[config.mk]
export PLATFORM = asap7
export DESIGN_NAME = flush_sequencer
export DESIGN_NICKNAME = d
export VERILOG_FILES = /design/src/rtl/flush_sequencer.sv
export SDC_FILE = /design/constraint.sdc
export NUM_CORES = 1
export LEC_CHECK = 0
export BUFFER_PORTS_ARGS = -buffer_cell BUFx4_ASAP7_75t_R
export CAP_MARGIN = 5
export CORE_UTILIZATION = 45
export CORNER = TC
export CTS_CLUSTER_DIAMETER = 15
export CTS_CLUSTER_SIZE = 24
export DETAILED_ROUTE_END_ITERATION = 16
export GPL_ROUTABILITY_DRIVEN = 0
export PLACE_DENSITY_LB_ADDON = 0.25
export SYNTH_ARGS = -nofsm -noshare
export SYNTH_HDL_FRONTEND = slang
export SYNTH_SLANG_ARGS = --single-unit
[constraint.sdc]
# times in ps, capacitances in fF
create_clock -name Clk -period 2270 [get_ports Clk]
set_input_delay 340.5 -clock Clk [delete_from_list [all_inputs] [get_ports Clk]]
set_output_delay 340.5 -clock Clk [all_outputs]
set_load 2 [all_outputs]
[src/rtl/flush_sequencer.sv]
// Flush sequencer: arbitrates BRU/CSRU/LSU redirect requests by ROB age.
// It then walks a Moore FSM through CLEAN, DRAIN and REDIRECT to squash
// and restart the front end.
module flush_sequencer #(
  parameter int PTRW     = 6,
  parameter int ADDRW    = 32,
  parameter int DRAINCYC = 2
) (
  input  logic             Clk,
  input  logic             Rest,
  input  logic             BruReq,
  input  logic [PTRW-1:0]  BruPtr,
  input  logic [ADDRW-1:0] BruPc,
  input  logic             CsruReq,
  input  logic [PTRW-1:0]  CsruPtr,
  input  logic [ADDRW-1:0] CsruPc,
  input  logic             LsuReq,
  input  logic [PTRW-1:0]  LsuPtr,
  input  logic [ADDRW-1:0] LsuPc,
  input  logic             EuIdle,
  output logic             FlushStop,
  output logic             FlushClean,
  output logic [PTRW-1:0]  CleanPtr,
  output logic             RedirectValid,
  output logic [ADDRW-1:0] RedirectPc,
  output logic             Busy,
  output logic [15:0]      FlushCount
);

  localparam int CNTW = 2;

  typedef enum logic [1:0] {
    S_IDLE     = 2'd0,
    S_CLEAN    = 2'd1,
    S_DRAIN    = 2'd2,
    S_REDIRECT = 2'd3
  } state_t;

  state_t           state_q, state_d;
  logic [CNTW-1:0]  cnt_q, cnt_d;
  logic [PTRW-1:0]  clean_ptr_q, clean_ptr_d;
  logic [ADDRW-1:0] redirect_pc_q, redirect_pc_d;
  logic [15:0]      flush_count_q, flush_count_d;

  logic             win_req;
  logic [PTRW-1:0]  win_ptr;
  logic [ADDRW-1:0] win_pc;

  // The MSB is a wrap flag: with equal flags the smaller index is older;
  // with differing flags the larger index is older.
  function automatic logic is_older(input logic [PTRW-1:0] a, input logic [PTRW-1:0] b);
    if (a[PTRW-1] == b[PTRW-1]) begin
      return a[PTRW-2:0] < b[PTRW-2:0];
    end else begin
      return a[PTRW-2:0] > b[PTRW-2:0];
    end
  endfunction

  // Oldest requester wins. Candidates are taken in CSRU, LSU, BRU order and
  // only a strictly older one replaces the current pick. Equal pointers
  // therefore keep the higher-priority unit.
  always_comb begin
    win_req = 1'b0;
    win_ptr = '0;
    win_pc  = '0;
    if (CsruReq) begin
      win_req = 1'b1;
      win_ptr = CsruPtr;
      win_pc  = CsruPc;
    end
    if (LsuReq && (!win_req || is_older(LsuPtr, win_ptr))) begin
      win_req = 1'b1;
      win_ptr = LsuPtr;
      win_pc  = LsuPc;
    end
    if (BruReq && (!win_req || is_older(BruPtr, win_ptr))) begin
      win_req = 1'b1;
      win_ptr = BruPtr;
      win_pc  = BruPc;
    end
  end

  // Next-state, drain counter and latched flush target.
  // Preemption by an older request overrides whatever the state decided.
  always_comb begin
    state_d       = state_q;
    cnt_d         = cnt_q;
    clean_ptr_d   = clean_ptr_q;
    redirect_pc_d = redirect_pc_q;
    flush_count_d = flush_count_q;

    case (state_q)
      S_IDLE: begin
        if (win_req) begin
          clean_ptr_d   = win_ptr;
          redirect_pc_d = win_pc;
          state_d       = S_CLEAN;
        end
      end
      S_CLEAN: begin
        state_d = S_DRAIN;
        cnt_d   = CNTW'(DRAINCYC - 1);
      end
      S_DRAIN: begin
        if (cnt_q == '0) begin
          if (EuIdle) begin
            state_d = S_REDIRECT;
          end
        end else begin
          cnt_d = cnt_q - 1'b1;
        end
      end
      S_REDIRECT: begin
        flush_count_d = flush_count_q + 16'd1;
        state_d       = S_IDLE;
      end
      default: begin
        state_d = S_IDLE;
      end
    endcase

    if ((state_q != S_IDLE) && win_req && is_older(win_ptr, clean_ptr_q)) begin
      clean_ptr_d   = win_ptr;
      redirect_pc_d = win_pc;
      state_d       = S_CLEAN;
    end
  end

  // State and datapath registers with asynchronous active-low reset.
  always_ff @(posedge Clk or negedge Rest) begin
    if (!Rest) begin
      state_q       <= S_IDLE;
      cnt_q         <= '0;
      clean_ptr_q   <= '0;
      redirect_pc_q <= '0;
      flush_count_q <= '0;
    end else begin
      state_q       <= state_d;
      cnt_q         <= cnt_d;
      clean_ptr_q   <= clean_ptr_d;
      redirect_pc_q <= redirect_pc_d;
      flush_count_q <= flush_count_d;
    end
  end

  assign FlushStop     = (state_q != S_IDLE);
  assign Busy          = (state_q != S_IDLE);
  assign FlushClean    = (state_q == S_CLEAN);
  assign RedirectValid = (state_q == S_REDIRECT);
  assign CleanPtr      = clean_ptr_q;
  assign RedirectPc    = redirect_pc_q;
  assign FlushCount    = flush_count_q;

endmodule
# [Yosys cells after proc, flatten, opt, wreduce, memory -nomap -nowiden]
# Cells that the tools add are included.
[op_classes] muxes=25 n_eq_ne=10 order_cmp=6 n_addsub=2 reduce_logical=17
[ops] op="two-way mux 32 bit" n=6
[ops] op="two-way mux 6 bit" n=6
[ops] op="adder 16 x 1 -> 16 bit (second input constant)" n=1
[ops] op="greater-than comparator 5 bit" n=3
[ops] op="less-than comparator 5 bit" n=3
[ops] op="two-way mux 2 bit" n=5
[ops] op="!= test 3 bit (second input constant)" n=3
[ops] op="one-hot mux 2 bit (4 select lines)" n=1
[ops] op="nonzero test 2 bit" n=4
[ops] op="two-way mux 1 bit" n=6
[ops] op="== test 2 bit (second input constant)" n=2
[ops] op="logical AND 1 bit" n=4
[ops] op="zero test 2 bit" n=2
[ops] op="one-hot mux 2 bit (2 select lines)" n=1
[ops] op="AND reduction 2 bit" n=2
[ops] op="== test 1 bit" n=3
[ops] op="AND reduction 3 bit" n=1
[ops] op="== test 2 x 1 -> 1 bit (second input constant)" n=1
[ops] op="zero test 1 bit" n=2
[ops] op="logical OR 1 bit" n=2
[ops] op="!= test 2 bit (second input constant)" n=1
[ops] op="subtractor 2 x 1 -> 2 bit (second input constant)" n=1
[word_totals] input_bits=120 wordCells=65 regBits=58 out_inout_bits=58

# [Depth between registers and ports, before layout]
# Gate-level depths: netlist (run 1).
[logic_depth] ltp_word=16 ltp_mapped=22 depth_no_buf=16

# [Least setup slack after synthesis (run 1)]
# Ideal clock, no wire load.
[synth_path] path_kind="input to register" start="input CsruReq" end="register clean_ptr_q[2], in the netlist CleanPtr[2]" slack_ps=1265.3 stages=21 path_buffers=5 setup_time_ps=20.6 t_required_ps=2249.4 t_arrival_ps=984.1 cell_sequence="BUFx6f INVx2 OR5x1 OA211x2 OR2x2 AO221x1 BUFx6f BUFx12f AO21x1 AO32x1 AOI22x1 AOI221x1 OR4x1 OA211x2 OR5x1 OA31x2 OA33x2 BUFx4f BUFx4f NOR2x1 AO221x2"
[synth_via] elab_chain_len=16 word_cells_on_any_way=32 cone_classes="6 x order compare; 3 x eq/ne; 12 x mux; 11 x reduce/logical"
[synth_rtl] element="start, declared" line_no="14" rtl="input logic CsruReq,"
[synth_rtl] element="two-way mux 6 bit" line_no="66" rtl="if (CsruReq) begin"
[synth_rtl] element="greater-than comparator 5 bit (tied with other cells)" line_no="55" rtl="return a[PTRW-2:0] > b[PTRW-2:0];"
[synth_rtl] element="two-way mux 1 bit" line_no="52" rtl="if (a[PTRW-1] == b[PTRW-1]) begin"
[synth_rtl] element="logical OR 1 bit" line_no="71" rtl="if (LsuReq && (!win_req || is_older(LsuPtr, win_ptr))) begin"
[synth_rtl] element="logical AND 1 bit" line_no="71"
[synth_rtl] element="two-way mux 6 bit" line_no="71"
[synth_rtl] element="greater-than comparator 5 bit (tied with other cells)" line_no="55"
[synth_rtl] element="two-way mux 1 bit" line_no="52"
[synth_rtl] element="logical OR 1 bit" line_no="76" rtl="if (BruReq && (!win_req || is_older(BruPtr, win_ptr))) begin"
[synth_rtl] element="logical AND 1 bit" line_no="76"
[synth_rtl] element="two-way mux 6 bit" line_no="76"
[synth_rtl] element="greater-than comparator 5 bit (tied with other cells)" line_no="55"
[synth_rtl] element="two-way mux 1 bit" line_no="52"
[synth_rtl] element="logical AND 1 bit" line_no="122" rtl="if ((state_q != S_IDLE) && win_req && is_older(win_ptr, clean_ptr_q)) begin"
[synth_rtl] element="nonzero test 2 bit (no source line)"
[synth_rtl] element="AND reduction 2 bit (no source line)"
[synth_rtl] element="end signal, assigned" line_no="140" rtl="clean_ptr_q <= clean_ptr_d;"
[synth_rtl] element="end, declared" line_no="41" rtl="logic [PTRW-1:0] clean_ptr_q, clean_ptr_d;"
# Several ways; a longest one is shown, not always the timed one. The select of a mux whose other input is x is not followed.
# A chain may end at the register's enable or synchronous reset.

# [Final worst setup path (run 1)]
[layout_path] start="input CsruReq" end="register redirect_pc_q[7], in the netlist RedirectPc[7]"
[layout_via] elab_chain_len=16 word_cells_on_any_way=35 cone_classes="6 x order compare; 3 x eq/ne; 15 x mux; 11 x reduce/logical"
[layout_rtl] element="two-way mux 6 bit" line_no="66"
[layout_rtl] element="greater-than comparator 5 bit (tied with other cells)" line_no="55"
[layout_rtl] element="two-way mux 1 bit" line_no="52"
[layout_rtl] element="logical OR 1 bit" line_no="71"
[layout_rtl] element="logical AND 1 bit" line_no="71"
[layout_rtl] element="two-way mux 6 bit" line_no="71"
[layout_rtl] element="greater-than comparator 5 bit (tied with other cells)" line_no="55"
[layout_rtl] element="two-way mux 1 bit" line_no="52"
[layout_rtl] element="logical OR 1 bit" line_no="76"
[layout_rtl] element="logical AND 1 bit" line_no="76"
[layout_rtl] element="two-way mux 6 bit" line_no="76"
[layout_rtl] element="greater-than comparator 5 bit (tied with other cells)" line_no="55"
[layout_rtl] element="two-way mux 1 bit" line_no="52"
[layout_rtl] element="logical AND 1 bit" line_no="122"
[layout_rtl] element="nonzero test 2 bit (no source line)"
[layout_rtl] element="AND reduction 2 bit (no source line)"
[layout_rtl] element="end signal, assigned" line_no="141" rtl="redirect_pc_q <= redirect_pc_d;"
[layout_rtl] element="end, declared" line_no="42" rtl="logic [ADDRW-1:0] redirect_pc_q, redirect_pc_d;"
# Several ways; a longest one is shown, not always the timed one. The select of a mux whose other input is x is not followed.

==> run_results.csv, run 1 <==
group,metric,value,unit
die,coreArea,157,sq um
clocking,clkLatencyLatePin,61,ps
power,p_leak,71.1,nW
worst_hold_path,hp-class,"flip-flop to flip-flop",
final_layout,diodes,0,
synthesis,ys_async_sr_fraction,100,%
setup_path,r2r-start,"CleanPtr[3]",
synthesis,ys_seq_elements,58,
final_layout,drive_gt1_share,41.3,%
die,rows,46,
clocking,clk_pin_slew_worst_paths,20,ps
timing,hold_viol_final,0,
global_routing,track_usage,10.3,%
power,power,0.198,mW
global_routing,overflow,0,
synthesis,avgSynthCellArea,0.126,sq um
setup_path,cp-end-kind,"flip-flop",
placed_design,port_buffers,177,
setup_path,rr_worst_depth,9,
timing,fin_skew,4.18,ps
worst_hold_path,min_path_cells,2,
clocking,cts_root_buf,"BUFx4",
final_layout,syn_to_final_growth,28.7,%
detailed_routing,drc,0,
clocking,ctsHoldBuffers,0,
die,start_util,46.3,%
synthesis,synthesis.area,72.7,sq um
timing,tns,0,ps
detailed_routing,final_antenna_net_count,0,
synthesis,yosys_warnings,1,
timing,rsz0062_at_grt,"no",
synthesis,synth.area.top_cells,"DFFASRHQNx1 30%, AO21x1 9.3%, AO221x2 6.6%",
detailed_routing,routed-wl-m4,235,um
flow_run,drv_cap,0,
synthesis,ys_seq_area_share,30.3,%
die,chipWidth,14.7,um
worst_hold_path,hold_path_end,"FlushCount[14]",
synthesis,postSynthCellCount,577,
timing,fmax,0.734,GHz
placed_design,post_dp_cell_area,91.7,sq um
timing,max_slew_margin,15.2,%
clocking,cts_resized,0,
timing,worst_slew_pin_slew,271,ps
timing,slew_viol_final,0,
die,die-area,216,sq um
detailed_routing,first_pass_iters,4,
setup_path,cp.arrival,1403,ps
global_routing,grt_pass1_wl,2870,um
detailed_routing,wl_per_cell,2.07,um
outcome,status,"completed",
setup_path,critPathMaxFanout,46,
detailed_routing,wl_m2,615,um
clocking,cts_max_level,3,
setup_path,regToRegEndpoint,"RedirectPc[9]",
clocking,cts_made_buffers,9,
clocking,numClockSinks,58,
worst_hold_path,min-delay-start,"FlushCount[13]",
clocking,cts_tree,"done",
synthesis,yosys.area.top_type,"DFFASRHQNx1",
power,power_density,2120,mW/mm^2
final_layout,layout.nets,902,
setup_path,crit_type,"primary input to flip-flop",
setup_path,worst_ep_required_time,2310,ps
detailed_routing,wl_m3,842,um
detailed_routing,vias,6199,
detailed_routing,top_layer,"M5",
die,die_y,14.7,um
timing,fin_crit,1363,ps
detailed_routing,vias_per_cell,7.05,
timing,fin_crit_sh,60.1,%
clocking,cts_buffer_depth,2,
global_routing,grt_pass1_vias,6051,
die,io_pins,178,
global_routing,grt_max_degree,59,
detailed_routing,drt_iter0_drc,198,
setup_path,reg2reg_slack,1751,ps
synthesis,synth_cell_types,40,
timing,finalSetupViolCount,0,
placed_design,hpwl,1430,um
power,irDropWorstVdd,696,uV
synthesis,synth-main-ff-cell,"DFFASRHQNx1",
setup_path,start_kind,"primary input",
detailed_routing,finalWirelength,1820,um
clocking,cts_setup_buffers,0,
final_layout,design_area,93.5,sq um
synthesis,synth_top_cell_area_share,30.3,%
-- state kept, by name (all words and copies together), names as in the netlist --
register and count:
FlushCount 16, CleanPtr 6, cnt_q 2, state_q 2, RedirectPc 32
-- synthesized netlist by cell type (2+ instances only) --
master	count
NAND2x1	23
AOI221x1	3
MAJx2	4
OR5x1	3
BUFx4f	4
BUFx12f	5
OR3x1	19
AO221x2	30
AND4x1	5
OR4x1	5
AND5x1	2
INVx1	70
OA211x2	8
OA31x2	3
AND2x2	42
AO221x1	10
AOI21x1	5
NOR3x1	3
AND3x1	43
AOI22x1	4
DFFASRHQNx1	58
BUFx6f	2
NAND3x1	3
XNOR2x2	16
AO32x1	3
AOI211x1	4
AO22x1	4
OAI21x1	7
AO21x1	77
BUFx2	29
OAI22x1	2
OR2x2	9
OA21x2	14
NOR2x1	51
AO211x2	2
-- logic make-up (layout without fill, tap and decap cells) --
family          Yosys count  after routing  synth area share, %
simple gates            208            208                 26.0
other cells               1             58               0.0602
buf+inv                 112            265                 10.2
xor+xnor                 16             16                 3.53
compound gates          178            178                 29.2
flops                    58             58                 30.3
fa+ha+maj                 4              4                0.722
-- power by group --
| part | leakage [nW] | internal (mW) | total (mW) | switching, mW |
|---|---|---|---|---|
| registers | 9.45 | 0.0439 | 0.0546 | 0.0108 |
| clock network | 2.25 | 0.0132 | 0.0246 | 0.0114 |
| logic | 59.4 | 0.0613 | 0.119 | 0.0572 |
| total | 71.1 | 0.118 | 0.198 | 0.0794 |
-- worst max-delay path, stage by stage --
cell	delay [ps]
BUFx4	50
NAND2x1	56
NAND3x1	16
OA211x2	43
OR2x2	28
AO221x1	84
NAND2x1	143
OAI21x1	26
AOI22x1	38
AO221x1	49
AND3x1	130
OA211x2	60
OR5x1	28
OA31x2	33
OA33x2	103
OA21x2	93
AO221x2	55
-- how the worst max path moves through the flow --
stage,start,end,depth (start not counted)
2_1_floorplan,CsruReq,CleanPtr[2],21
3_3_place_gp,CsruReq,RedirectPc[16],17
3_5_place_dp,CsruReq,RedirectPc[7],17
4_1_cts,CsruReq,RedirectPc[7],17
5_1_grt,CsruReq,RedirectPc[7],17
6_report,CsruReq,RedirectPc[7],17
-- placed cells by master, fill, tap and decap left out, types with 2 or more instances in the layout --
master,n
OAI21x1,7
OA31x2,3
AND3x1,43
NAND2x1,23
AO21x1,77
MAJx2,4
OR3x1,19
AO211x2,2
AND5x1,2
INVx3,3
AOI22x1,4
BUFx10,2
AO221x2,30
NOR3x1,3
OAI22x1,2
OA211x2,8
OA21x2,14
INVx1,70
TIEHIx1,58
OR4x1,5
OR2x2,9
XNOR2x2,16
AND4x1,5
DFFASRHQNx1,58
AO22x1,4
NOR2x1,51
NAND3x1,3
AND2x2,42
AO221x1,10
AOI21x1,5
OR5x1,3
AOI221x1,3
BUFx4,186
AOI211x1,4
AO32x1,3
-- metal layers --
metal,vias to the layer above,global-route usage (%)
M4,106,3.35
M2,3218,22.5
M6,0,0
M3,494,20.2
M5,0,4.27
M1,2381,-
M7,-,0
-- metrics by stage --
stage | std cells | util [%] | worst slack (ps) | hold slack [ps]
after floorplan | 634 | - | 1265 | 72.2
after CTS | 879 | 59.6 | 901 | 76.2
after global placement | 863 | 58.4 | 863 | 73.8
after global routing | 879 | 59.6 | 867 | 78.7
after detailed placement | 863 | 58.4 | 833 | 76.4
final | 879 | 59.6 | 907 | 75.8
-- cell type report --
class                           count  area (sq um)
Fill cell                         872          63.4
Clock buffer                       13          1.57
Tap cell                           92          2.68
Multi-Input combinational cell    406          43.3
Sequential cell                    58          22.0
Clock inverter                      3         0.233
Timing Repair Buffer              177          18.1
Tie cell                           58          2.54
Inverter                           72          3.19
Power figures use the tool's default switching activity.
==> run 2: changes to the inputs <==
--- a/config.mk
+++ b/config.mk
@@ -5,6 +5,7 @@
 export SDC_FILE = /design/constraint.sdc
 export NUM_CORES = 1
 export LEC_CHECK = 0
+export ABC_AREA = 1
 export BUFFER_PORTS_ARGS = -buffer_cell BUFx4_ASAP7_75t_R
 export CAP_MARGIN = 5
 export CORE_UTILIZATION = 45
==> constraint.sdc (replaced) <==
# times in ps, capacitances in fF
create_clock -name Clk -period 1350 [get_ports Clk]
set_input_delay 202.5 -clock Clk [delete_from_list [all_inputs] [get_ports Clk]]
set_output_delay 202.5 -clock Clk [all_outputs]
set_load 2 [all_outputs]
==> run 2 against run 1 <==
Compared with the run above:
- first-iteration DRC count shrank 29%
- die area is 10% higher
- global-route usage is 0.89 points lower
- critical path depth increased by 11
- flip-flop and latch count unchanged
- synthesized cell count is 19% higher
- combinational power is 110% higher
- sequential share of layout area is 2.4 points lower
- hold slack worse by 10 ps
- via count up 4.9%
- setup slack got worse by 610 ps
- largest cell class unchanged
- largest power group unchanged
==> run_results.csv, run 2 <==
group,metric,value,unit
synthesis,synth_common_cells,"105 x INVx1, 95 x NAND2x1, 84 x OAI21x1",
setup_path,cp_top_family,"simple AND/OR/NAND/NOR gates",
synthesis,synthesis.area,81.5,sq um
detailed_routing,drc,0,
timing,tns,0,ps
global_routing,grt_pass1_vias,6171,
power,irDropWorstVdd,1790,uV
global_routing,overflow,0,
die,coreArea,177,sq um
detailed_routing,first_pass_iters,4,
timing,hold_viol_final,0,
synthesis,synth-main-ff-cell,"DFFASRHQNx1",
setup_path,cp-end-kind,"flip-flop",
clocking,clk_pin_slew_worst_paths,21,ps
setup_path,crit_top_cell,"NAND2x1",
setup_path,path_buf_inv,3,
clocking,clkLatencyLatePin,61,ps
setup_path,start_kind,"primary input",
clocking,cts_buffer_depth,2,
setup_path,cp.arrival,1092,ps
detailed_routing,final_antenna_net_count,0,
synthesis,yosys.area.top_type,"DFFASRHQNx1",
setup_path,worst_ep_required_time,1391,ps
synthesis,ys_seq_elements,58,
timing,fmax,0.951,GHz
final_layout,diodes,0,
outcome,status,"completed",
flow_run,drv_cap,0,
timing,fin_crit,1051,ps
clocking,cts_max_level,3,
timing,rsz0062_at_grt,"no",
timing,slew_viol_final,0,
clocking,cts_resized,0,
power,power_density,3630,mW/mm^2
clocking,cts_made_buffers,9,
setup_path,slowest_stage,"OAI21x1",
placed_design,post-place-ws,193,ps
synthesis,ys_seq_area_share,27.0,%
detailed_routing,vias,6504,
detailed_routing,wl_per_cell,1.81,um
synthesis,yosys_warnings,1,
die,rows,49,
final_layout,nFillCells,1017,
final_layout,largest_reg_flops,32,
final_layout,layout_common_cells,"186 x BUFx4, 104 x INVx1, 95 x NAND2x1, 84 x OAI21x1, 74 x AO21x1",
die,chipWidth,15.5,um
final_layout,final_common_cell,"BUFx4",
die,die-area,239,sq um
timing,worst_slack,299,ps
worst_hold_path,hp-class,"flip-flop to flip-flop",
power,p_leak,75.6,nW
clocking,cts_root_buf,"BUFx4",
timing,finalSetupViolCount,0,
global_routing,track_usage,9.37,%
final_layout,fin_util,58.8,%
setup_path,max_stage_delay,102,ps
synthesis,ys_async_sr_fraction,100,%
synthesis,synth.area.top_cells,"DFFASRHQNx1 27%, OAI21x1 12%, NAND2x1 10%",
synthesis,avgSynthCellArea,0.119,sq um
timing,fin_crit_sh,77.9,%
global_routing,grt_pass1_wl,2950,um
setup_path,critPathMaxFanout,48,
detailed_routing,finalWirelength,1810,um
die,start_util,46.0,%
global_routing,grt_max_degree,59,
detailed_routing,wl_m2,724,um
synthesis,synth_cell_types,24,
timing,fin_skew,3.35,ps
placed_design,hpwl,1410,um
synthesis,synth_top_cell_area_share,27.0,%
placed_design,port_buffers,177,
clocking,numClockSinks,58,
clocking,cts_tree,"done",
final_layout,layout.nets,1016,
die,die_y,15.5,um
final_layout,drive_gt1_share,30.3,%
clocking,cts_setup_buffers,0,
detailed_routing,vias_per_cell,6.51,
detailed_routing,drt_iter0_drc,140,
final_layout,syn_to_final_growth,27.8,%
clocking,ctsHoldBuffers,0,
detailed_routing,wl_m3,817,um
detailed_routing,routed-wl-m4,163,um
synthesis,synth_most_common_cell,"INVx1",
power,power,0.378,mW
timing,max_slew_margin,18.0,%
setup_path,crit_type,"primary input to flip-flop",
timing,worst_slew_pin_slew,263,ps
synthesis,postSynthCellCount,684,
die,io_pins,178,
-- run 2: cell count changes after synthesis, moves of 18 or more --
cell / previous run / this run
OA211x2: 8 / 33
OR3x1: 19 / 0
XOR2x2: 0 / 20
AOI21x1: 5 / 33
NAND2x1: 23 / 95
INVx1: 70 / 105
AO221x2: 30 / 0
NAND3x1: 3 / 41
AND2x2: 42 / 10
NOR2x1: 51 / 69
OAI21x1: 7 / 84
AND3x1: 43 / 8
-- run 2: kinds of logic after synthesis --
kind of cell / share of synthesized area [%]
other: 0.0537
xor gates and xnor gates: 4.37
buffers and inverters: 10.2
AOI/OAI and AO/OA: 29.4
DFF: 27.0
and+or+nand+nor: 29.0
-- run 2: metrics by stage --
step / cells / hold slack [ps] / area, sq um
floorplan: 741 / 73.2 / 84.0
global placement: 981 / 66.0 / 102
detailed placement: 981 / 66.3 / 102
CTS: 997 / 66.1 / 104
global route: 999 / 68.3 / 104
finish: 999 / 65.4 / 104
-- run 2: routing by layer --
layer | share of wire [%] | vias to the layer above | GRT usage (%)
M3 | 45 | 399 | 17.5
M4 | 9.0 | 98 | 2.54
M1 | - | 2578 | -
M2 | 40 | 3429 | 22.4
M5 | 5.4 | 0 | 3.56
M6 | 0 | 0 | 0
M7 | 0 | - | 0
-- run 2: final timing paths --
check	depth (start not counted)	slack [ps]	endpoint	from
max	28	299	RedirectPc[8]	CsruReq
min	3	65	RedirectPc[7]	RedirectPc[7]
min in group asynchronous	1	158	RedirectPc[17]	Rest
max in group asynchronous	1	1145	FlushCount[2]	Rest
max reg2reg	13	943	FlushCount[15]	state_q[1]
min reg2reg	3	65	RedirectPc[7]	RedirectPc[7]
-- run 2: tightest hold or removal path: stages, from the launching register on --
cell and delay (ps):
DFFASRHQNx1 54, INVx1 11, OAI21x1 8, NAND2x1 8
-- run 2: layout make-up --
class	count	area [sq um]	share of cell area, %
inverter	106	4.67	4.48
tie	58	2.54	2.44
timing repair buffer	186	19.1	18.4
clock buffer	13	1.57	1.51
multi-input combinational	477	51.2	49.1
clock inverter	3	0.233	0.224
sequential	58	22.0	21.1
tap	98	2.86	2.74
-- run 2: report_power, final --
group	internal [mW]	switching, mW	total, mW
Clock	0.0222	0.0198	0.0421
Sequential	0.0754	0.0104	0.0859
Combinational	0.102	0.148	0.250
Total	0.200	0.178	0.378
